**src/rtl/wb_stage_if.sv**
```systemverilog
// Writeback stage bus: retire handshake, data-memory return and
// register-bank write port grouped for the wb_stage boundary.
interface wb_stage_if #(
   parameter int WORD_WIDTH = 32,
   parameter int ADDR_WIDTH = 5
);
   logic                  valid_i;
   logic                  ready_o;
   logic [ADDR_WIDTH-1:0] rd_addr_i;
   logic [WORD_WIDTH-1:0] alu_result_i;
   logic                  write_en_i;
   logic                  load_ctrl_i;
   logic [2:0]            load_type_i;
   logic [1:0]            mem_addr_lsb_i;
   logic                  dmem_rvalid_i;
   logic [WORD_WIDTH-1:0] dmem_rdata_i;
   logic [ADDR_WIDTH-1:0] reg_waddr_o;
   logic [WORD_WIDTH-1:0] reg_wdata_o;
   logic                  reg_wen_o;
   logic                  stall_o;
   logic                  load_err_o;

   modport slave (
      input  valid_i, rd_addr_i, alu_result_i,
      input  write_en_i, load_ctrl_i,
      input  load_type_i, mem_addr_lsb_i,
      input  dmem_rvalid_i, dmem_rdata_i,
      output ready_o, reg_waddr_o, reg_wdata_o,
      output reg_wen_o, stall_o, load_err_o
   );

   modport master (
      output valid_i, rd_addr_i, alu_result_i,
      output write_en_i, load_ctrl_i,
      output load_type_i, mem_addr_lsb_i,
      output dmem_rvalid_i, dmem_rdata_i,
      input  ready_o, reg_waddr_o, reg_wdata_o,
      input  reg_wen_o, stall_o, load_err_o
   );
endinterface

```
**src/rtl/wb_stage.sv**
```systemverilog
// Writeback stage: retires ALU results directly, waits for load data,
// extends it and drives the register-bank write port.
module wb_stage #(
   parameter int WORD_WIDTH   = 32,
   parameter int ADDR_WIDTH   = 5,
   parameter int LOAD_TIMEOUT = 15
) (
   input logic       clk,
   input logic       rst_n,
   wb_stage_if.slave bus
);
   localparam int CW = $clog2(LOAD_TIMEOUT + 1);

   typedef enum logic {
      IDLE,
      WAIT_LOAD
   } state_t;

   state_t                state_q, state_d;
   logic [CW-1:0]         cnt_q, cnt_d;
   logic [ADDR_WIDTH-1:0] rd_q, rd_d;
   logic [2:0]            type_q, type_d;
   logic [1:0]            lsb_q, lsb_d;
   logic [ADDR_WIDTH-1:0] waddr_q, waddr_d;
   logic [WORD_WIDTH-1:0] wdata_q, wdata_d;
   logic                  wen_q, wen_d;
   logic                  err_q, err_d;

   logic                  legal;
   logic                  misaligned;
   logic [7:0]            byte_v;
   logic [15:0]           half_v;
   logic [WORD_WIDTH-1:0] ext;

   always_comb begin
      legal      = 1'b0;
      misaligned = 1'b0;
      case (bus.load_type_i)
         3'b000, 3'b100: legal = 1'b1;
         3'b001, 3'b101: begin
            legal      = 1'b1;
            misaligned = (bus.mem_addr_lsb_i == 2'b11);
         end
         3'b010: begin
            legal      = 1'b1;
            misaligned = (bus.mem_addr_lsb_i != 2'b00);
         end
         default: legal = 1'b0;
      endcase
   end

   // Memory returns an aligned word; pick the lane from the captured offset
   always_comb begin
      byte_v = bus.dmem_rdata_i[{lsb_q, 3'b000} +: 8];
      half_v = bus.dmem_rdata_i[{lsb_q[1], 4'b0000} +: 16];
      case (type_q)
         3'b000:  ext = {{(WORD_WIDTH-8){byte_v[7]}}, byte_v};
         3'b100:  ext = {{(WORD_WIDTH-8){1'b0}}, byte_v};
         3'b001:  ext = {{(WORD_WIDTH-16){half_v[15]}}, half_v};
         3'b101:  ext = {{(WORD_WIDTH-16){1'b0}}, half_v};
         default: ext = bus.dmem_rdata_i;
      endcase
   end

   always_comb begin
      state_d = state_q;
      cnt_d   = cnt_q;
      rd_d    = rd_q;
      type_d  = type_q;
      lsb_d   = lsb_q;
      waddr_d = waddr_q;
      wdata_d = wdata_q;
      wen_d   = 1'b0;
      err_d   = 1'b0;
      unique case (state_q)
         IDLE: begin
            if (bus.valid_i && bus.load_ctrl_i) begin
               if (!legal || misaligned) begin
                  err_d = 1'b1;
               end else begin
                  rd_d    = bus.rd_addr_i;
                  type_d  = bus.load_type_i;
                  lsb_d   = bus.mem_addr_lsb_i;
                  cnt_d   = '0;
                  state_d = WAIT_LOAD;
               end
            end else if (bus.valid_i && bus.write_en_i) begin
               wen_d   = (bus.rd_addr_i != '0);
               waddr_d = bus.rd_addr_i;
               wdata_d = bus.alu_result_i;
            end
         end
         WAIT_LOAD: begin
            if (bus.dmem_rvalid_i) begin
               wen_d   = (rd_q != '0);
               waddr_d = rd_q;
               wdata_d = ext;
               state_d = IDLE;
            end else if (cnt_q == CW'(LOAD_TIMEOUT - 1)) begin
               err_d   = 1'b1;
               state_d = IDLE;
            end else begin
               cnt_d = cnt_q + CW'(1);
            end
         end
         default: state_d = IDLE;
      endcase
   end

   always_ff @(posedge clk or negedge rst_n) begin
      if (!rst_n) begin
         state_q <= IDLE;
         cnt_q   <= '0;
         rd_q    <= '0;
         type_q  <= '0;
         lsb_q   <= '0;
         waddr_q <= '0;
         wdata_q <= '0;
         wen_q   <= 1'b0;
         err_q   <= 1'b0;
      end else begin
         state_q <= state_d;
         cnt_q   <= cnt_d;
         rd_q    <= rd_d;
         type_q  <= type_d;
         lsb_q   <= lsb_d;
         waddr_q <= waddr_d;
         wdata_q <= wdata_d;
         wen_q   <= wen_d;
         err_q   <= err_d;
      end
   end

   assign bus.ready_o     = (state_q == IDLE);
   assign bus.stall_o     = (state_q == WAIT_LOAD);
   assign bus.reg_waddr_o = waddr_q;
   assign bus.reg_wdata_o = wdata_q;
   assign bus.reg_wen_o   = wen_q;
   assign bus.load_err_o  = err_q;
endmodule

```
**src/flat_wrapper.sv**
```systemverilog
// flat-port wrapper written by rule: the top's interface ports become plain ports
module wb_stage_flat 
#(
   parameter int WORD_WIDTH   = 32,
   parameter int ADDR_WIDTH   = 5,
   parameter int LOAD_TIMEOUT = 15
)
  (clk, rst_n, bus_valid_i, bus_rd_addr_i, bus_alu_result_i, bus_write_en_i, bus_load_ctrl_i, bus_load_type_i, bus_mem_addr_lsb_i, bus_dmem_rvalid_i, bus_dmem_rdata_i, bus_ready_o, bus_reg_waddr_o, bus_reg_wdata_o, bus_reg_wen_o, bus_stall_o, bus_load_err_o);
  wb_stage_if #(.WORD_WIDTH(WORD_WIDTH), .ADDR_WIDTH(ADDR_WIDTH)) bus_i ();
  input logic clk;
  input logic rst_n;
  input wire logic [$bits(bus_i.valid_i)-1:0] bus_valid_i;
  input wire logic [$bits(bus_i.rd_addr_i)-1:0] bus_rd_addr_i;
  input wire logic [$bits(bus_i.alu_result_i)-1:0] bus_alu_result_i;
  input wire logic [$bits(bus_i.write_en_i)-1:0] bus_write_en_i;
  input wire logic [$bits(bus_i.load_ctrl_i)-1:0] bus_load_ctrl_i;
  input wire logic [$bits(bus_i.load_type_i)-1:0] bus_load_type_i;
  input wire logic [$bits(bus_i.mem_addr_lsb_i)-1:0] bus_mem_addr_lsb_i;
  input wire logic [$bits(bus_i.dmem_rvalid_i)-1:0] bus_dmem_rvalid_i;
  input wire logic [$bits(bus_i.dmem_rdata_i)-1:0] bus_dmem_rdata_i;
  output wire logic [$bits(bus_i.ready_o)-1:0] bus_ready_o;
  output wire logic [$bits(bus_i.reg_waddr_o)-1:0] bus_reg_waddr_o;
  output wire logic [$bits(bus_i.reg_wdata_o)-1:0] bus_reg_wdata_o;
  output wire logic [$bits(bus_i.reg_wen_o)-1:0] bus_reg_wen_o;
  output wire logic [$bits(bus_i.stall_o)-1:0] bus_stall_o;
  output wire logic [$bits(bus_i.load_err_o)-1:0] bus_load_err_o;
  assign bus_i.valid_i = bus_valid_i;
  assign bus_i.rd_addr_i = bus_rd_addr_i;
  assign bus_i.alu_result_i = bus_alu_result_i;
  assign bus_i.write_en_i = bus_write_en_i;
  assign bus_i.load_ctrl_i = bus_load_ctrl_i;
  assign bus_i.load_type_i = bus_load_type_i;
  assign bus_i.mem_addr_lsb_i = bus_mem_addr_lsb_i;
  assign bus_i.dmem_rvalid_i = bus_dmem_rvalid_i;
  assign bus_i.dmem_rdata_i = bus_dmem_rdata_i;
  assign bus_ready_o = bus_i.ready_o;
  assign bus_reg_waddr_o = bus_i.reg_waddr_o;
  assign bus_reg_wdata_o = bus_i.reg_wdata_o;
  assign bus_reg_wen_o = bus_i.reg_wen_o;
  assign bus_stall_o = bus_i.stall_o;
  assign bus_load_err_o = bus_i.load_err_o;
  wb_stage #(.WORD_WIDTH(WORD_WIDTH), .ADDR_WIDTH(ADDR_WIDTH), .LOAD_TIMEOUT(LOAD_TIMEOUT)) u_core (.clk(clk), .rst_n(rst_n), .bus(bus_i));
endmodule
```
**config.mk**
```make
export PLATFORM = asap7
export DESIGN_NAME = wb_stage_flat
export DESIGN_NICKNAME = d
export VERILOG_FILES = /design/src/rtl/wb_stage_if.sv /design/src/rtl/wb_stage.sv /design/src/flat_wrapper.sv
export SDC_FILE = /design/constraint.sdc
export NUM_CORES = 1
export LEC_CHECK = 0
export ABC_AREA = 1
export ABC_CLOCK_PERIOD_IN_PS = 400
export BUFFER_PORTS_ARGS = -buffer_cell BUFx4_ASAP7_75t_R
export CAP_MARGIN = 10
export CORE_AREA = 1.2 1.2 14.5 14.7
export CORNER = BC
export DETAILED_ROUTE_END_ITERATION = 6
export DIE_AREA = 0 0 15.7 15.9
export GPL_ROUTABILITY_DRIVEN = 0
export PLACE_DENSITY = 0.62
export SLEW_MARGIN = 30
export SYNTH_ARGS = -nofsm -noshare
export SYNTH_HDL_FRONTEND = slang
export SYNTH_SLANG_ARGS = --single-unit
```
**constraint.sdc**
```tcl
# times in ps, capacitances in fF
create_clock -name clk -period 400 [get_ports clk]
set_input_delay 80 -clock clk [delete_from_list [all_inputs] [get_ports clk]]
set_output_delay 80 -clock clk [all_outputs]
set_load 1 [all_outputs]
```
**asap7_excerpts/config.mk**
```make
# Excerpt of asap7/config.mk
# The design's config.mk overrides what is set with ?=.
export DONT_USE_CELLS          = *x1p*_ASAP7* *xp*_ASAP7*
export DONT_USE_CELLS          += SDF* ICG*
export PLACE_DENSITY ?= 0.60
export MIN_ROUTING_LAYER       ?= M2
export MIN_CLK_ROUTING_LAYER   ?= M4
export MAX_ROUTING_LAYER       ?= M7
```
**asap7_excerpts/tech.lef**
```lef
# Excerpt of asap7/lef/asap7_tech_1x_201209.lef
LAYER M1
  TYPE ROUTING ;
  DIRECTION VERTICAL ;
  PITCH 0.036 ;
  WIDTH 0.018 ;
END M1
LAYER M2
  TYPE ROUTING ;
  DIRECTION HORIZONTAL ;
  WIDTH 0.018 ;
  PITCH 0.045 0.036 ;
END M2
LAYER M3
  TYPE ROUTING ;
  DIRECTION VERTICAL ;
  PITCH 0.036 ;
  WIDTH 0.018 ;
END M3
LAYER M4
  TYPE ROUTING ;
  DIRECTION HORIZONTAL ;
  PITCH 0.048 ;
  WIDTH 0.024 ;
END M4
LAYER M5
  TYPE ROUTING ;
  DIRECTION VERTICAL ;
  PITCH 0.048 ;
  WIDTH 0.024 ;
END M5
LAYER M6
  TYPE ROUTING ;
  DIRECTION HORIZONTAL ;
  PITCH 0.064 ;
  WIDTH 0.032 ;
END M6
LAYER M7
  TYPE ROUTING ;
  DIRECTION VERTICAL ;
  PITCH 0.064 ;
  WIDTH 0.032 ;
  TYPE ROUTING ;
  DIRECTION VERTICAL ;
END M7
# Excerpt of asap7/lef/asap7sc7p5t_28_R_1x_220121a.lef
SITE asap7sc7p5t
  CLASS CORE ;
  SIZE 0.054 BY 0.270 ;
END asap7sc7p5t
```
**asap7_excerpts/setRC.tcl**
```tcl
# Excerpt of asap7/setRC.tcl
# kohm/um and fF/um, for estimates until the routed wires are extracted.
set_layer_rc -layer M2 -resistance 4.62311E-02 -capacitance 1.84542E-01
set_layer_rc -layer M3 -resistance 3.63251E-02 -capacitance 1.53955E-01
set_layer_rc -layer M4 -resistance 2.03083E-02 -capacitance 1.89434E-01
set_layer_rc -layer M5 -resistance 1.93005E-02 -capacitance 1.71593E-01
set_layer_rc -layer M6 -resistance 1.18619E-02 -capacitance 1.76146E-01
set_layer_rc -layer M7 -resistance 1.25311E-02 -capacitance 1.47030E-01
set_wire_rc -signal -resistance 3.23151E-02 -capacitance 1.73323E-01
set_wire_rc -clock -resistance 5.13971E-02 -capacitance 1.44549E-01
```
**asap7_excerpts/cells.lib**
```liberty
/* Parts of the Liberty data used for synthesis and timing (excerpt, values as in the source). It
   holds, for a selection of cell families, the type with the most total area after synthesis of run
   1. It also covers part of the worst setup path after synthesis of run 1. Delay tables are given
   for some arcs of that path. Further tables are examples, with their first few index points only.
   Units and nominal conditions, the same in each file, are given once. Other cells, attributes and
   tables are omitted. */
/* asap7/lib/NLDM/asap7sc7p5t_INVBUF_RVT_FF_nldm_220122.lib.gz */
library (asap7sc7p5t_INVBUF_RVT_FF_nldm_211120) {
  delay_model : table_lookup;
  capacitive_load_unit (1,ff);
  leakage_power_unit : "1pW";
  time_unit : "1ps";
  voltage_unit : "1V";
  nom_temperature : 0;
  nom_voltage : 0.77;
  operating_conditions (PVT_0P77V_0C) {
    process : 1;
    temperature : 0;
    voltage : 0.77;
  }
  lu_table_template (delay_template_7x7_x1) {
    variable_1 : input_net_transition;
    variable_2 : total_output_net_capacitance;
  }
  cell (BUFx2_ASAP7_75t_R) {
    area : 0.0729;
    pin (Y) {
      direction : output;
      function : "A";
      timing () {
        related_pin : "A";
        timing_sense : positive_unate;
        timing_type : combinational;
        cell_rise (delay_template_7x7_x1) {
          index_1 ("5, 10, 20, 40, 80, 160, 320");
          index_2 ("1.44, 2.88, 5.76, 11.52, 23.04, 46.08, 92.16");
          values ( \
            "12.833, 15.1458, 19.2469, 27.0069, 42.2618, 72.6543, 133.354", \
            "14.375, 16.6819, 20.7855, 28.5441, 43.7948, 74.1835, 134.892", \
            "17.1077, 19.4002, 23.4934, 31.2509, 46.5124, 76.8973, 137.61", \
            "20.8177, 23.184, 27.2907, 35.1222, 50.3904, 80.7705, 141.482", \
            "25.6039, 28.1015, 32.3042, 40.0777, 55.4388, 85.8452, 146.558", \
            "31.6728, 34.398, 38.8072, 46.5747, 61.8341, 92.0182, 152.527", \
            "38.4882, 41.6179, 46.4592, 54.3858, 69.8277, 100.137, 160.306" \
          );
        }
      }
    }
    pin (A) {
      direction : input;
      capacitance : 0.577042;
    }
  }
  cell (INVx2_ASAP7_75t_R) {
    area : 0.05832;
    pin (Y) {
      direction : output;
      function : "!A";
      timing () {
        related_pin : "A";
        timing_sense : negative_unate;
        timing_type : combinational;
        cell_rise (delay_template_7x7_x1) {
          index_1 ("5, 10, 20, 40, 80, 160, 320");
          index_2 ("1.44, 2.88, 5.76, 11.52, 23.04, 46.08, 92.16");
          values ( \
            "4.89116, 6.83512, 10.7036, 18.2808, 33.4802, 63.7118, 124.294", \
            "6.27745, 8.52927, 12.3304, 19.9639, 35.1223, 65.3697, 125.889", \
            "8.25895, 11.2629, 15.8389, 23.4689, 38.5453, 68.7406, 129.233", \
            "10.978, 14.9511, 21.1601, 30.3434, 45.7047, 75.9444, 136.188", \
            "14.7425, 20.1642, 28.4331, 40.8575, 59.4439, 89.9515, 150.031", \
            "20.3441, 27.3995, 38.5863, 55.3843, 80.322, 117.479, 178.268", \
            "28.7247, 38.2065, 52.6754, 75.2637, 109.333, 159.068, 234.122" \
          );
        }
      }
    }
    pin (A) {
      direction : input;
      capacitance : 1.32045;
    }
  }
}
/* asap7/lib/NLDM/asap7sc7p5t_OA_RVT_FF_nldm_211120.lib.gz */
library (asap7sc7p5t_OA_RVT_FF_nldm_211120) {
  power_lut_template (power_template_7x7_x1) {
    variable_1 : input_transition_time;
    variable_2 : total_output_net_capacitance;
  }
  cell (OAI21x1_ASAP7_75t_R) {
    area : 0.11664;
    leakage_power () {
      value : 91.5746;
    }
    pin (Y) {
      direction : output;
      function : "(!A1 * !A2) + (!B)";
      internal_power () {
        related_pin : "B";
        when : "(!A1 * A2)";
        rise_power (power_template_7x7_x1) {
          index_1 ("5, 10, 20");
          index_2 ("0.72, 1.44");
          values ( \
            "0.448331, 0.457", \
            "0.437945, 0.443176", \
            "0.438069, 0.442039" \
          );
        }
      }
    }
    pin (A1) {
      direction : input;
      capacitance : 1.23921;
    }
    pin (A2) {
      direction : input;
      capacitance : 1.07892;
    }
    pin (B) {
      direction : input;
      capacitance : 1.37889;
    }
  }
}
/* asap7/lib/NLDM/asap7sc7p5t_SIMPLE_RVT_FF_nldm_211120.lib.gz */
library (asap7sc7p5t_SIMPLE_RVT_FF_nldm_250407) {
  cell (NAND2x1_ASAP7_75t_R) {
    area : 0.08748;
    cell_leakage_power : 73.0228;
    leakage_power () {
      value : 73.0228;
    }
    pin (Y) {
      direction : output;
      function : "(!A) + (!B)";
    }
    pin (A) {
      direction : input;
      capacitance : 1.07898;
    }
    pin (B) {
      direction : input;
      capacitance : 1.08055;
    }
  }
}
/* asap7/lib/NLDM/asap7sc7p5t_SEQ_RVT_FF_nldm_220123.lib */
library (asap7sc7p5t_SEQ_RVT_FF_nldm_220123) {
  lu_table_template (delay_template_7x7) {
    variable_1 : input_net_transition;
    variable_2 : total_output_net_capacitance;
  }
  power_lut_template (passive_power_template_7x1) {
    variable_1 : input_transition_time;
  }
  cell (DFFASRHQNx1_ASAP7_75t_R) {
    area : 0.37908;
    leakage_power () {
      value : 190.671;
    }
    pin (QN) {
      direction : output;
      function : "IQN";
      timing () {
        related_pin : "CLK";
        timing_sense : non_unate;
        timing_type : rising_edge;
        cell_fall (delay_template_7x7) {
          index_1 ("5, 10, 20, 40, 80, 160, 320");
          index_2 ("0.72, 1.44, 2.88, 5.76, 11.52, 23.04, 46.08");
          values ( \
            "36.5224, 40.4407, 46.7566, 56.3899, 71.9257, 99.6584, 153.253", \
            "38.0546, 41.9779, 48.2945, 57.9249, 73.4601, 101.169, 154.744", \
            "40.8568, 44.7739, 51.0991, 60.73, 76.2625, 103.966, 157.508", \
            "45.0069, 48.9207, 55.2367, 64.8754, 80.4174, 108.155, 161.747", \
            "50.5199, 54.4289, 60.7485, 70.3828, 85.9414, 113.695, 167.257", \
            "57.7569, 61.6462, 67.9493, 77.5765, 93.1119, 120.851, 174.49", \
            "66.8251, 70.6945, 76.9778, 86.5942, 102.135, 129.85, 183.41" \
          );
        }
      }
    }
    pin (CLK) {
      direction : input;
      capacitance : 0.503152;
      internal_power () {
        when : "(!D * !RESETN * !SETN * !QN)";
        rise_power (passive_power_template_7x1) {
          index_1 ("5, 10, 20");
          values ( \
            "0.3345, 0.32966, 0.324972" \
          );
        }
      }
    }
    pin (D) {
      direction : input;
      capacitance : 0.623429;
    }
    pin (RESETN) {
      direction : input;
      capacitance : 0.802909;
    }
    pin (SETN) {
      direction : input;
      capacitance : 1.16446;
    }
    ff (IQN,IQNN) {
      clear : "!SETN";
      clocked_on : "CLK";
      next_state : "!D";
      preset : "!RESETN";
    }
  }
}
```
# == Cells and area after synthesis of run 1, for the excerpt's cell types ==
# synth_cell_usage
cell,count,total_area_um2
DFFASRHQNx1,54,20.470
OAI21x1,84,9.798
NAND2x1,51,4.461
BUFx2,10,0.729
INVx2,4,0.233
other types (22),261,24.407
all cells,464,60.099

# == Cell delays on the worst setup path before layout of run 1 ==
# Ideal clock, no wire load.
# synth_path_start
path_type,register -> output
launch_clock_arrival_ps,0.0
# synth_path_arcs
cell,arc,edges,in_slew_ps,output_load_fF,arc_delay_ps
DFFASRHQNx1,CLK->QN,rise->fall,0.0,2.33,42.8
BUFx6f,A->Y,fall->fall,23.9,9.36,20.7
INVx2,A->Y,fall->rise,11.8,2.40,8.2
BUFx2,A->Y,rise->rise,10.1,6.36,21.6
BUFx3,A->Y,rise->rise,21.7,11.21,25.7
# synth_capture
t_arrival_ps,119.0
required_ps,320.0
setup_slack_ps,201.0

==> results of run 1 <==
-- synth_stat cells --
| cell type | count | area [um^2] |
|---|---|---|
| INVx1_ASAP7_75t_R | 67 | 2.93 |
| BUFx4f_ASAP7_75t_R | 2 | 0.233 |
| BUFx2_ASAP7_75t_R | 10 | 0.729 |
| AND3x4_ASAP7_75t_R | 1 | 0.204 |
| INVx11_ASAP7_75t_R | 1 | 0.190 |
| OR2x2_ASAP7_75t_R | 1 | 0.0875 |
| DFFASRHQNx1_ASAP7_75t_R | 54 | 20.5 |
| OAI22x1_ASAP7_75t_R | 8 | 1.17 |
| AOI21x1_ASAP7_75t_R | 16 | 1.87 |
| NOR3x1_ASAP7_75t_R | 17 | 2.73 |
| AO21x1_ASAP7_75t_R | 48 | 4.20 |
| NOR2x2_ASAP7_75t_R | 2 | 0.292 |
| TIEHIx1_ASAP7_75t_R | 1 | 0.0437 |
| NOR2x1_ASAP7_75t_R | 47 | 4.11 |
| AND2x2_ASAP7_75t_R | 15 | 1.31 |
| BUFx12f_ASAP7_75t_R | 6 | 1.57 |
| BUFx6f_ASAP7_75t_R | 7 | 1.02 |
| OA21x2_ASAP7_75t_R | 10 | 1.02 |
| AND2x4_ASAP7_75t_R | 2 | 0.292 |
| OR4x1_ASAP7_75t_R | 2 | 0.204 |
| AND5x1_ASAP7_75t_R | 1 | 0.117 |
| BUFx3_ASAP7_75t_R | 5 | 0.437 |
| INVx4_ASAP7_75t_R | 1 | 0.0875 |
| NAND2x1_ASAP7_75t_R | 51 | 4.46 |
| NAND3x2_ASAP7_75t_R | 1 | 0.292 |
| INVx2_ASAP7_75t_R | 4 | 0.233 |
| OAI21x1_ASAP7_75t_R | 84 | 9.80 |
-- per-layer routing --
layer | part of all wire | global-route usage
M2 | 0.39 | 0.157
M6 | 0 | 0
M5 | 0.051 | 0.0220
M3 | 0.46 | 0.141
M4 | 0.092 | 0.0252
M7 | 0 | 0
-- registers in the layout, summed over array words and instances (netlist names) --
register                cells
u_core.bus.reg_wdata_o     32
u_core.bus.reg_waddr_o      5
u_core.rd_q                 5
u_core.cnt_q                4
u_core.type_q               3
u_core.lsb_q                2
u_core.bus.load_err_o       1
u_core.bus.reg_wen_o        1
u_core.bus.stall_o          1
-- final cells by class --
| type | count | area (um^2) | share of cell area |
|---|---|---|---|
| Inverter | 73 | 3.44 | 0.0459 |
| Tie cell | 54 | 2.36 | 0.0315 |
| Timing Repair Buffer | 126 | 12.8 | 0.170 |
| Tap cell | 98 | 2.86 | 0.0381 |
| Clock buffer | 6 | 0.744 | 0.00992 |
| Sequential cell | 54 | 20.5 | 0.273 |
| Clock inverter | 2 | 0.175 | 0.00233 |
| Multi-Input combinational cell | 306 | 32.1 | 0.429 |
-- cell families after synthesis --
family	count (synthesis)	synth area share
other cells	1	0.000728
simple gates	140	0.235
flops	54	0.341
compound gates	166	0.300
buf+inv	103	0.124
-- worst max-delay path: cells and delay by family, from the launching register on --
kind,cells,cell delay [ps]
buffers and inverters,2,74
flip-flops,1,89
-- power by group through the flow --
stage / Clock, W / Combinational, W / Sequential, W
floorplan: 0 / 0.000343 / 0.000278
global placement: 0 / 0.000437 / 0.000294
detailed placement: 0 / 0.000440 / 0.000295
CTS: 0.000125 / 0.000441 / 0.000289
global route: 0.000130 / 0.000462 / 0.000293
finish: 0.000122 / 0.000438 / 0.000289
-- path summary, 6_finish.rpt --
kind                                                  startpoint                                     end  slack (ps)  cells after the start
max in group asynchronous                                  rst_n             u_core.cnt_q[3]$_DFFE_PN0P_         321                      1
max                                 u_core.bus.stall_o$_DFF_PN0_                             bus_ready_o         109                      2
max reg2reg                         u_core.type_q[1]$_DFFE_PN0P_  u_core.bus.reg_wdata_o[28]$_DFFE_PN0P_         121                      6
min                        u_core.bus.reg_wdata_o[3]$_DFFE_PN0P_   u_core.bus.reg_wdata_o[3]$_DFFE_PN0P_          40                      1
min in group asynchronous                                  rst_n   u_core.bus.reg_wdata_o[6]$_DFFE_PN0P_          46                      1
min reg2reg                u_core.bus.reg_wdata_o[3]$_DFFE_PN0P_   u_core.bus.reg_wdata_o[3]$_DFFE_PN0P_          40                      1
-- stage by stage --
| step | cell area [um^2] | setup WS [ps] | hold WS [ps] | total power (W) | cells |
|---|---|---|---|---|---|
| 5_1_grt | 75.0 | 100 | 42.1 | 0.000885 | 719 |
| 2_1_floorplan | 62.4 | 201 | 37.9 | 0.000620 | 517 |
| 4_1_cts | 75.0 | 106 | 40.6 | 0.000855 | 719 |
| 3_3_place_gp | 74.1 | 134 | 39.3 | 0.000731 | 711 |
| 3_5_place_dp | 74.1 | 128 | 39.5 | 0.000734 | 711 |
| 6_report | 75.0 | 109 | 40.4 | 0.000849 | 719 |
==> summary.md, run 1 <==
| Metric | Value |
|---|---|
| Setup tns final | `0 ps` |
| Final-report hold violation count | `0` |
| Final setup violation count | `0` |
| Maximum clock skew at final layout | `2.88 ps` |
| M2 wire length | `559 um` |
| Vias in the first global route | `4481` |
| Yosys warnings | `1` |
| M3 routed WL | `659 um` |
| Result of the run | `complete, no violations` |
| Count of maximum capacitance violations | `0` |
| Vertical extent of the die | `15.9 um` |
| Startpoint type of the worst setup path | `flop` |
| Area inside the core boundary | `175 um^2` |
| Fill count | `929` |
| Count of port buffers added during placement | `120` |
| Largest fanout on the critical path | `22` |
| Part of the power in registers | `0.340` |
| Part of the total power dissipated in the clock network | `0.144` |
| Synth-to-Final Area Change | `24.7%` |
| Worst-path clk slew | `23 ps` |
| Crit-path cells | `BUFx3, BUFx4` |
| Wirelength, routed | `1420 um` |
| Count of hold-fix buffers inserted at cts | `0` |
| Total half-perimeter wirelength after legalization and detailed placement | `1120 um` |
| Initial core utilization | `0.343` |
| Via count normalized by instance count | `6.24` |
| Share of the core filled with cells in the final layout | `0.428` |
| Crit path largest cell delay | `89 ps` |
| Power per unit of standard cell area | `11300 nW/um^2` |
| Critical path's slowest cell | `DFFASRHQNx1_ASAP7_75t_R` |
| Mean instance size in the synthesized netlist | `0.130 um^2` |
| Highest Clock Rate | `3440 MHz` |
| CTS-repair resized insts | `0` |
| Setup repair after global routing missed its margin | `no` |
| Full die area | `250 um^2` |
| Tightest slew margin relative to the limit | `0.522` |
| Pin count of the biggest net entering global routing | `55` |
| Min-Delay Path Class | `flop to flop` |
| Num ports | `121` |
| Initial detailed-routing violation count | `76` |
| Slew of the pin with the lowest slew margin | `153 ps` |
| M4 wire len | `131 um` |
| CTS H-tree lvls | `2` |
| Antenna diode instance count | `0` |
| Minimum period implied by the final worst setup slack | `291 ps` |
| Placement Rows | `49` |
| Number of nets in the finished design | `700` |
| Insertion delay of the later-clocked pin in the worst-skew pair | `45 ps` |
| Most common cell after layout, fill and taps aside | `BUFx4_ASAP7_75t_R` |
| Internal power summed over all cells | `0.000504 W` |
| Number of sinks on the clock net | `54` |
| Cts bufs inserted | `5` |
| Proportion of synthesized chip area in sequential cells | `0.341` |
| Clock tree from TritonCTS | `done` |
| Arrival time worst endpoint | `211 ps` |
| Sw Share | `0.407` |
| Max-slew violation count | `0` |
| Kind of capture point of the worst setup path | `output pin` |
| Die Wd | `15.7 um` |
| CTS root buffer | `BUFx4_ASAP7_75t_R` |
| Global-route wire length before repair | `2240 um` |
| GRT Resource Usage Total | `0.0710` |
| Commonest cells after routing, fill and taps aside | `BUFx4_ASAP7_75t_R (125), OAI21x1_ASAP7_75t_R (84), INVx1_ASAP7_75t_R (67)` |
| Required time at the worst-slack endpoint | `320 ps` |
| FF+latch count, synth | `54` |
| Routed length per placed instance | `1.98 um` |
| Post-route fraction of the period consumed by the critical path | `0.728` |
| Number of cells produced by synthesis | `464` |
| Static Leakage | `36.8 nW` |
| Logic pwr share | `0.516` |
| Ratio of cells with drive above 1 in the final layout | `0.277` |
| Net load switching power | `0.000346 W` |
| Maximum VDD drop | `0.00228 V` |
| Vias post-DR | `4486` |
| Buffers inserted during post-CTS setup optimization | `0` |
| Total congestion overflow after global routing | `0` |
| Drt first pass iters | `4` |
| Antenna Violating Nets Remaining | `0` |
| DRC Markers | `0` |
| Max clock buf depth | `2` |
| Critical path start-end classification | `flop to output pin` |
| Number of unique standard cell types used by synthesis | `27` |
| Area of the mapped netlist | `60.1 um^2` |
Note: power is estimated with default switching activity, not from simulation.
==> inputs of run 2 (changes only) <==
- ABC_CLOCK_PERIOD_IN_PS: 400 -> 250
- PLACE_DENSITY: 0.62 -> 0.64
- clock period: 400 -> 250 ps (I/O delays scaled with it)
==> summary.md, run 2 (synthesized netlist as in run 1, its figures left out) <==
| Metric | Value |
|---|---|
| Kind of capture point of the worst setup path | `output pin` |
| Startpoint type of the worst setup path | `flop` |
| Minimum period implied by the final worst setup slack | `243 ps` |
| Max reg flops | `32` |
| Maximum clock skew at final layout | `2.23 ps` |
| Max-slew violation count | `0` |
| Maximum VDD drop | `0.00506 V` |
| Count of maximum capacitance violations | `0` |
| Logic pwr share | `0.523` |
| Total congestion overflow after global routing | `0` |
| Share of the core filled with cells in the final layout | `0.434` |
| Final-report hold violation count | `0` |
| CTS root buffer | `BUFx4_ASAP7_75t_R` |
| Net load switching power | `0.000552 W` |
| Slew of the pin with the lowest slew margin | `121 ps` |
| Sw Share | `0.401` |
| Global-route wire length before repair | `2260 um` |
| Initial core utilization | `0.343` |
| Vertical extent of the die | `15.9 um` |
| Total cell area at the placement stage | `75.0 um^2` |
| Full die area | `250 um^2` |
| GRT Resource Usage Total | `0.0719` |
| Highest Clock Rate | `4120 MHz` |
| Count of hold-fix buffers inserted at cts | `0` |
| DRC Markers | `0` |
| Cts bufs inserted | `5` |
| Num ports | `121` |
| Commonest cells after routing, fill and taps aside | `BUFx4_ASAP7_75t_R (125), OAI21x1_ASAP7_75t_R (84), INVx1_ASAP7_75t_R (67)` |
| Max clock buf depth | `2` |
| Antenna diode instance count | `0` |
| Post-route fraction of the period consumed by the critical path | `0.972` |
| Drt first pass iters | `4` |
| Critical path start-end classification | `flop to output pin` |
| Insertion delay of the later-clocked pin in the worst-skew pair | `45 ps` |
| Count of port buffers added during placement | `120` |
| Tightest slew margin relative to the limit | `0.622` |
| Largest fanout on the critical path | `47` |
| Area of the multi-input gates | `32.1 um^2` |
| Fill count | `929` |
| Static Leakage | `38.0 nW` |
| Final setup violation count | `0` |
| Vias post-DR | `4600` |
| Arrival time worst endpoint | `193 ps` |
| Part of the total power dissipated in the clock network | `0.150` |
| Most common cell after layout, fill and taps aside | `BUFx4_ASAP7_75t_R` |
| Vias in the first global route | `4442` |
| Internal power summed over all cells | `0.000825 W` |
| Worst-path clk slew | `23 ps` |
| Wirelength, routed | `1450 um` |
| Result of the run | `complete, no violations` |
| CTS H-tree lvls | `2` |
| Tot Pwr | `0.00138 W` |
| CTS-repair resized insts | `0` |
| Routed length per placed instance | `1.99 um` |
| Number of nets in the finished design | `708` |
| Ratio of cells with drive above 1 in the final layout | `0.286` |
| Setup tns final | `0 ps` |
| Worst R2R Setup Slack | `26 ps` |
| Clock tree from TritonCTS | `done` |
| Pin count of the biggest net entering global routing | `55` |
| Required time at the worst-slack endpoint | `200 ps` |
| Part of the power in registers | `0.327` |
| Number of sinks on the clock net | `54` |
| Setup repair after global routing missed its margin | `no` |
| Via count normalized by instance count | `6.33` |
| Final standard cell area without fillers | `76.0 um^2` |
| Area occupied by registers | `20.5 um^2` |
| Placement Rows | `49` |
| Die Wd | `15.7 um` |
| Area inside the core boundary | `175 um^2` |
| Antenna Violating Nets Remaining | `0` |
| Total half-perimeter wirelength after legalization and detailed placement | `1150 um` |
| Power per unit of standard cell area | `18100 nW/um^2` |
| Initial detailed-routing violation count | `89` |
| Synth-to-Final Area Change | `26.5%` |
| Buffers inserted during post-CTS setup optimization | `1` |
| Min-Delay Path Class | `input pin to async pin` |
[run 2: cell count changes in the layout (fill, tap and decap cells not counted)]
| cell | previous run | this run |
|---|---|---|
| BUFx3_ASAP7_75t_R | 6 | 9 |
| INVx3_ASAP7_75t_R | 1 | 0 |
| BUFx8_ASAP7_75t_R | 0 | 1 |
| INVx4_ASAP7_75t_R | 1 | 2 |
| INVx5_ASAP7_75t_R | 1 | 0 |
| BUFx6f_ASAP7_75t_R | 0 | 5 |
[run 2: power by group through the flow]
stage	sequential [W]	clock (W)	combinational [W]
after floorplan	0.000445	0	0.000548
after global placement	0.000460	0	0.000715
after detailed placement	0.000461	0	0.000721
after CTS	0.000451	0.000211	0.000726
after global routing	0.000456	0.000220	0.000756
final	0.000450	0.000206	0.000720
[run 2: metrics by stage]
step	instances	setup slack, ps	hold slack (ps)
6_report	727	7.08	14.6
5_1_grt	727	6.76	12.7
4_1_cts	727	15.2	19.3
3_5_place_dp	718	37.0	40.0
3_3_place_gp	718	40.1	39.7
2_1_floorplan	517	76.8	33.1
[run 2: routing by layer]
metal	vias up	track usage	routed length [um]
M1	1760	-	-
M2	2507	0.163	572
M3	275	0.145	685
M4	58	0.0232	135
M5	0	0.0173	57
M6	0	0	0
M7	-	0	0
[run 2: layout make-up]
type | instances | share of cell area
Clock buffer | 7 | 0.0121
Sequential cell | 54 | 0.269
Multi-Input combinational cell | 306 | 0.423
Clock inverter | 1 | 0.00115
Tap cell | 98 | 0.0376
Tie cell | 54 | 0.0311
Inverter | 73 | 0.0452
Timing Repair Buffer | 134 | 0.181
[run 2: final timing paths]
kind                                                            start  cells past startpoint                                     end
worst max-delay path                     u_core.bus.stall_o$_DFF_PN0_                      3                             bus_stall_o
worst min-delay path                                            rst_n                      1  u_core.bus.reg_wdata_o[25]$_DFFE_PN0P_
worst max register to register            u_core.lsb_q[1]$_DFFE_PN0P_                      7  u_core.bus.reg_wdata_o[28]$_DFFE_PN0P_
worst min register to register  u_core.bus.reg_wdata_o[3]$_DFFE_PN0P_                      1   u_core.bus.reg_wdata_o[3]$_DFFE_PN0P_
max in group asynchronous                                       rst_n                      1            u_core.bus.stall_o$_DFF_PN0_
min in group clk                                 bus_alu_result_i[19]                      3  u_core.bus.reg_wdata_o[19]$_DFFE_PN0P_
[run 2: worst max-delay path, stage by stage (launching register included)]
cell and delay [ps]:
DFFASRHQNx1_ASAP7_75t_R 48, INVx2_ASAP7_75t_R 11, BUFx6f_ASAP7_75t_R 25, BUFx4_ASAP7_75t_R 36
==> inputs of run 3 (changes only) <==
- CORE_AREA: 1.2 1.2 14.5 14.7 -> 1.2 1.2 12.3 12.5
- DIE_AREA: 0 0 15.7 15.9 -> 0 0 13.5 13.7
- PLACE_DENSITY: 0.64 -> 0.84
==> summary.md, run 3 (synthesized netlist as in run 1, its figures left out) <==
| Metric | Value |
|---|---|
| Area occupied by registers | `20.5 um^2` |
| Antenna diode instance count | `0` |
| Arrival time worst endpoint | `206 ps` |
| Critical path launch point | `u_core.bus.stall_o$_DFF_PN0_` |
| CTS root buffer | `BUFx4_ASAP7_75t_R` |
| Part of the power in registers | `0.326` |
| M3 routed WL | `653 um` |
| Drt first pass iters | `4` |
| Clock tree from TritonCTS | `done` |
| R2R Path Start | `u_core.bus.stall_o$_DFF_PN0_` |
| Insertion delay of the later-clocked pin in the worst-skew pair | `45 ps` |
| Reg2Reg Depth | `6` |
| Pin count of the biggest net entering global routing | `55` |
| Most common cell after layout, fill and taps aside | `BUFx4_ASAP7_75t_R` |
| Power per unit of standard cell area | `18100 nW/um^2` |
| Area inside the core boundary | `122 um^2` |
| Tightest hold margin | `15.2 ps` |
| Tightest slew margin relative to the limit | `0.565` |
| Startpoint type of the worst setup path | `flop` |
| Max-slew violation count | `0` |
| Critical path start-end classification | `flop to output pin` |
| Max clock buf depth | `2` |
| Wirelength, routed | `1330 um` |
| Critical R2R Capture | `u_core.bus.reg_wdata_o[29]$_DFFE_PN0P_` |
| Vias in the first global route | `4473` |
| Setup repair after global routing missed its margin | `no` |
| Initial detailed-routing violation count | `73` |
| Final-report hold violation count | `0` |
| Final setup violation count | `1` |
| M4 wire len | `162 um` |
| Share of the core filled with cells in the final layout | `0.617` |
| Result of the run | `finished with violations` |
| Commonest cells after routing, fill and taps aside | `BUFx4_ASAP7_75t_R (125), OAI21x1_ASAP7_75t_R (84), INVx1_ASAP7_75t_R (67)` |
| Total half-perimeter wirelength after legalization and detailed placement | `1060 um` |
| Fill count | `629` |
| Kind of capture point of the worst setup path | `output pin` |
| Placement Rows | `41` |
| Vias post-DR | `4553` |
| Max reg flops | `32` |
| Critical path's slowest cell | `DFFASRHQNx1_ASAP7_75t_R` |
| Maximum clock skew at final layout | `3.28 ps` |
| Number of nets in the finished design | `706` |
| Worst R2R Setup Slack | `26 ps` |
| Largest fanout on the critical path | `47` |
| Routed length per placed instance | `1.87 um` |
| Logic pwr share | `0.532` |
| Worst-path clk slew | `24 ps` |
| Area of the multi-input gates | `32.1 um^2` |
| Static Leakage | `37.6 nW` |
| M2 wire length | `458 um` |
| Count of port buffers added during placement | `120` |
| Maximum VDD drop | `0.00776 V` |
| Sw Share | `0.405` |
| Post-route fraction of the period consumed by the critical path | `1.02` |
| Total congestion overflow after global routing | `0` |
| Synth-to-Final Area Change | `25.2%` |
| Crit path largest cell delay | `48 ps` |
| Highest Signal Layer | `M5` |
| Num ports | `121` |
| GRT Resource Usage Total | `0.0881` |
| Highest Clock Rate | `3910 MHz` |
| DRC Markers | `0` |
| Die Wd | `13.5 um` |
| Cts bufs inserted | `5` |
| Setup tns final | `-5.79 ps` |
| Min-Delay Path Class | `input pin to async pin` |
| Via count normalized by instance count | `6.42` |
| Antenna Violating Nets Remaining | `0` |
| Violations in the final reports | `negative setup slack` |
| Internal power summed over all cells | `0.000808 W` |
| Crit-path cells | `INVx2, BUFx6f, BUFx4` |
| CTS H-tree lvls | `2` |
| Vertical extent of the die | `13.7 um` |
| Minimum period implied by the final worst setup slack | `256 ps` |
| Initial core utilization | `0.493` |
| Ratio of cells with drive above 1 in the final layout | `0.284` |
| Count of maximum capacitance violations | `0` |
| Part of the total power dissipated in the clock network | `0.142` |
| Slew of the pin with the lowest slew margin | `139 ps` |
| Net load switching power | `0.000550 W` |
| Setup slack of the critical path after layout | `-5.79 ps` |
| Number of sinks on the clock net | `54` |
| Full die area | `185 um^2` |
| Capture point of the critical path | `bus_stall_o` |
| Global-route wire length before repair | `2150 um` |
| Required time at the worst-slack endpoint | `200 ps` |
[run 3: cell types whose count changed in the layout (fill, tap and decap cells not counted)]
cell	previous run	this run
BUFx8_ASAP7_75t_R	1	0
BUFx6f_ASAP7_75t_R	5	3
INVx5_ASAP7_75t_R	0	1
[run 3: layer usage]
metal  vias up  track usage
M1        1756            -
M2        2395        0.202
M3         340        0.178
M4          62       0.0244
M5           0       0.0260
M6           0            0
M7           -            0
[run 3: worst min-delay path by stage]
| stage | startpoint | to | slack [ps] |
|---|---|---|---|
| after floorplan | rst_n | u_core.bus.load_err_o$_DFF_PN0_ | 33 |
| after global placement | u_core.bus.reg_wdata_o[3]$_DFFE_PN0P_ | u_core.bus.reg_wdata_o[3]$_DFFE_PN0P_ | 41 |
| after detailed placement | u_core.bus.reg_wdata_o[3]$_DFFE_PN0P_ | u_core.bus.reg_wdata_o[3]$_DFFE_PN0P_ | 40 |
| after CTS | rst_n | u_core.bus.reg_wdata_o[6]$_DFFE_PN0P_ | 20 |
| after global routing | rst_n | u_core.bus.reg_wdata_o[6]$_DFFE_PN0P_ | 15 |
| final | rst_n | u_core.bus.reg_wdata_o[6]$_DFFE_PN0P_ | 15 |
[run 3: timing repair]
| item | 4_1_cts | 5_1_grt |
|---|---|---|
| setup buffers | 1 | 0 |
| gates resized for setup | 0 | 0 |
| hold buffers | 0 | 0 |
| endpoints found under the setup margin | 1 | 0 |
[run 3: critical path: cells and delay by family (launching register included)]
| kind | cells | cell delay (ps) |
|---|---|---|
| buf+inv | 3 | 73 |
| flops | 1 | 48 |
[run 3: metrics by stage]
step	instances	setup slack (ps)	area (um^2)	total power [W]
finish	709	-5.79	75.2	0.00136
global route	709	3.41	75.2	0.00141
CTS	709	20.1	75.2	0.00136
detailed placement	700	41.2	74.2	0.00117
global placement	700	45.1	74.2	0.00117
floorplan	517	76.8	62.4	0.000993
[run 3: power by group through the flow]
stage	registers [W]	logic (W)	clock network, W
global route	0.000447	0.000757	0.000204
floorplan	0.000445	0.000548	0
detailed placement	0.000453	0.000720	0
CTS	0.000443	0.000725	0.000194
global placement	0.000451	0.000714	0
finish	0.000443	0.000723	0.000193
[run 3: final cells by class]
cell class / count / area share
inverter: 73 / 0.0457
tap: 82 / 0.0318
clock inverter: 2 / 0.00252
clock buffer: 6 / 0.00989
multi-input combinational: 306 / 0.427
sequential: 54 / 0.272
tie: 54 / 0.0314
timing repair buffer: 132 / 0.179
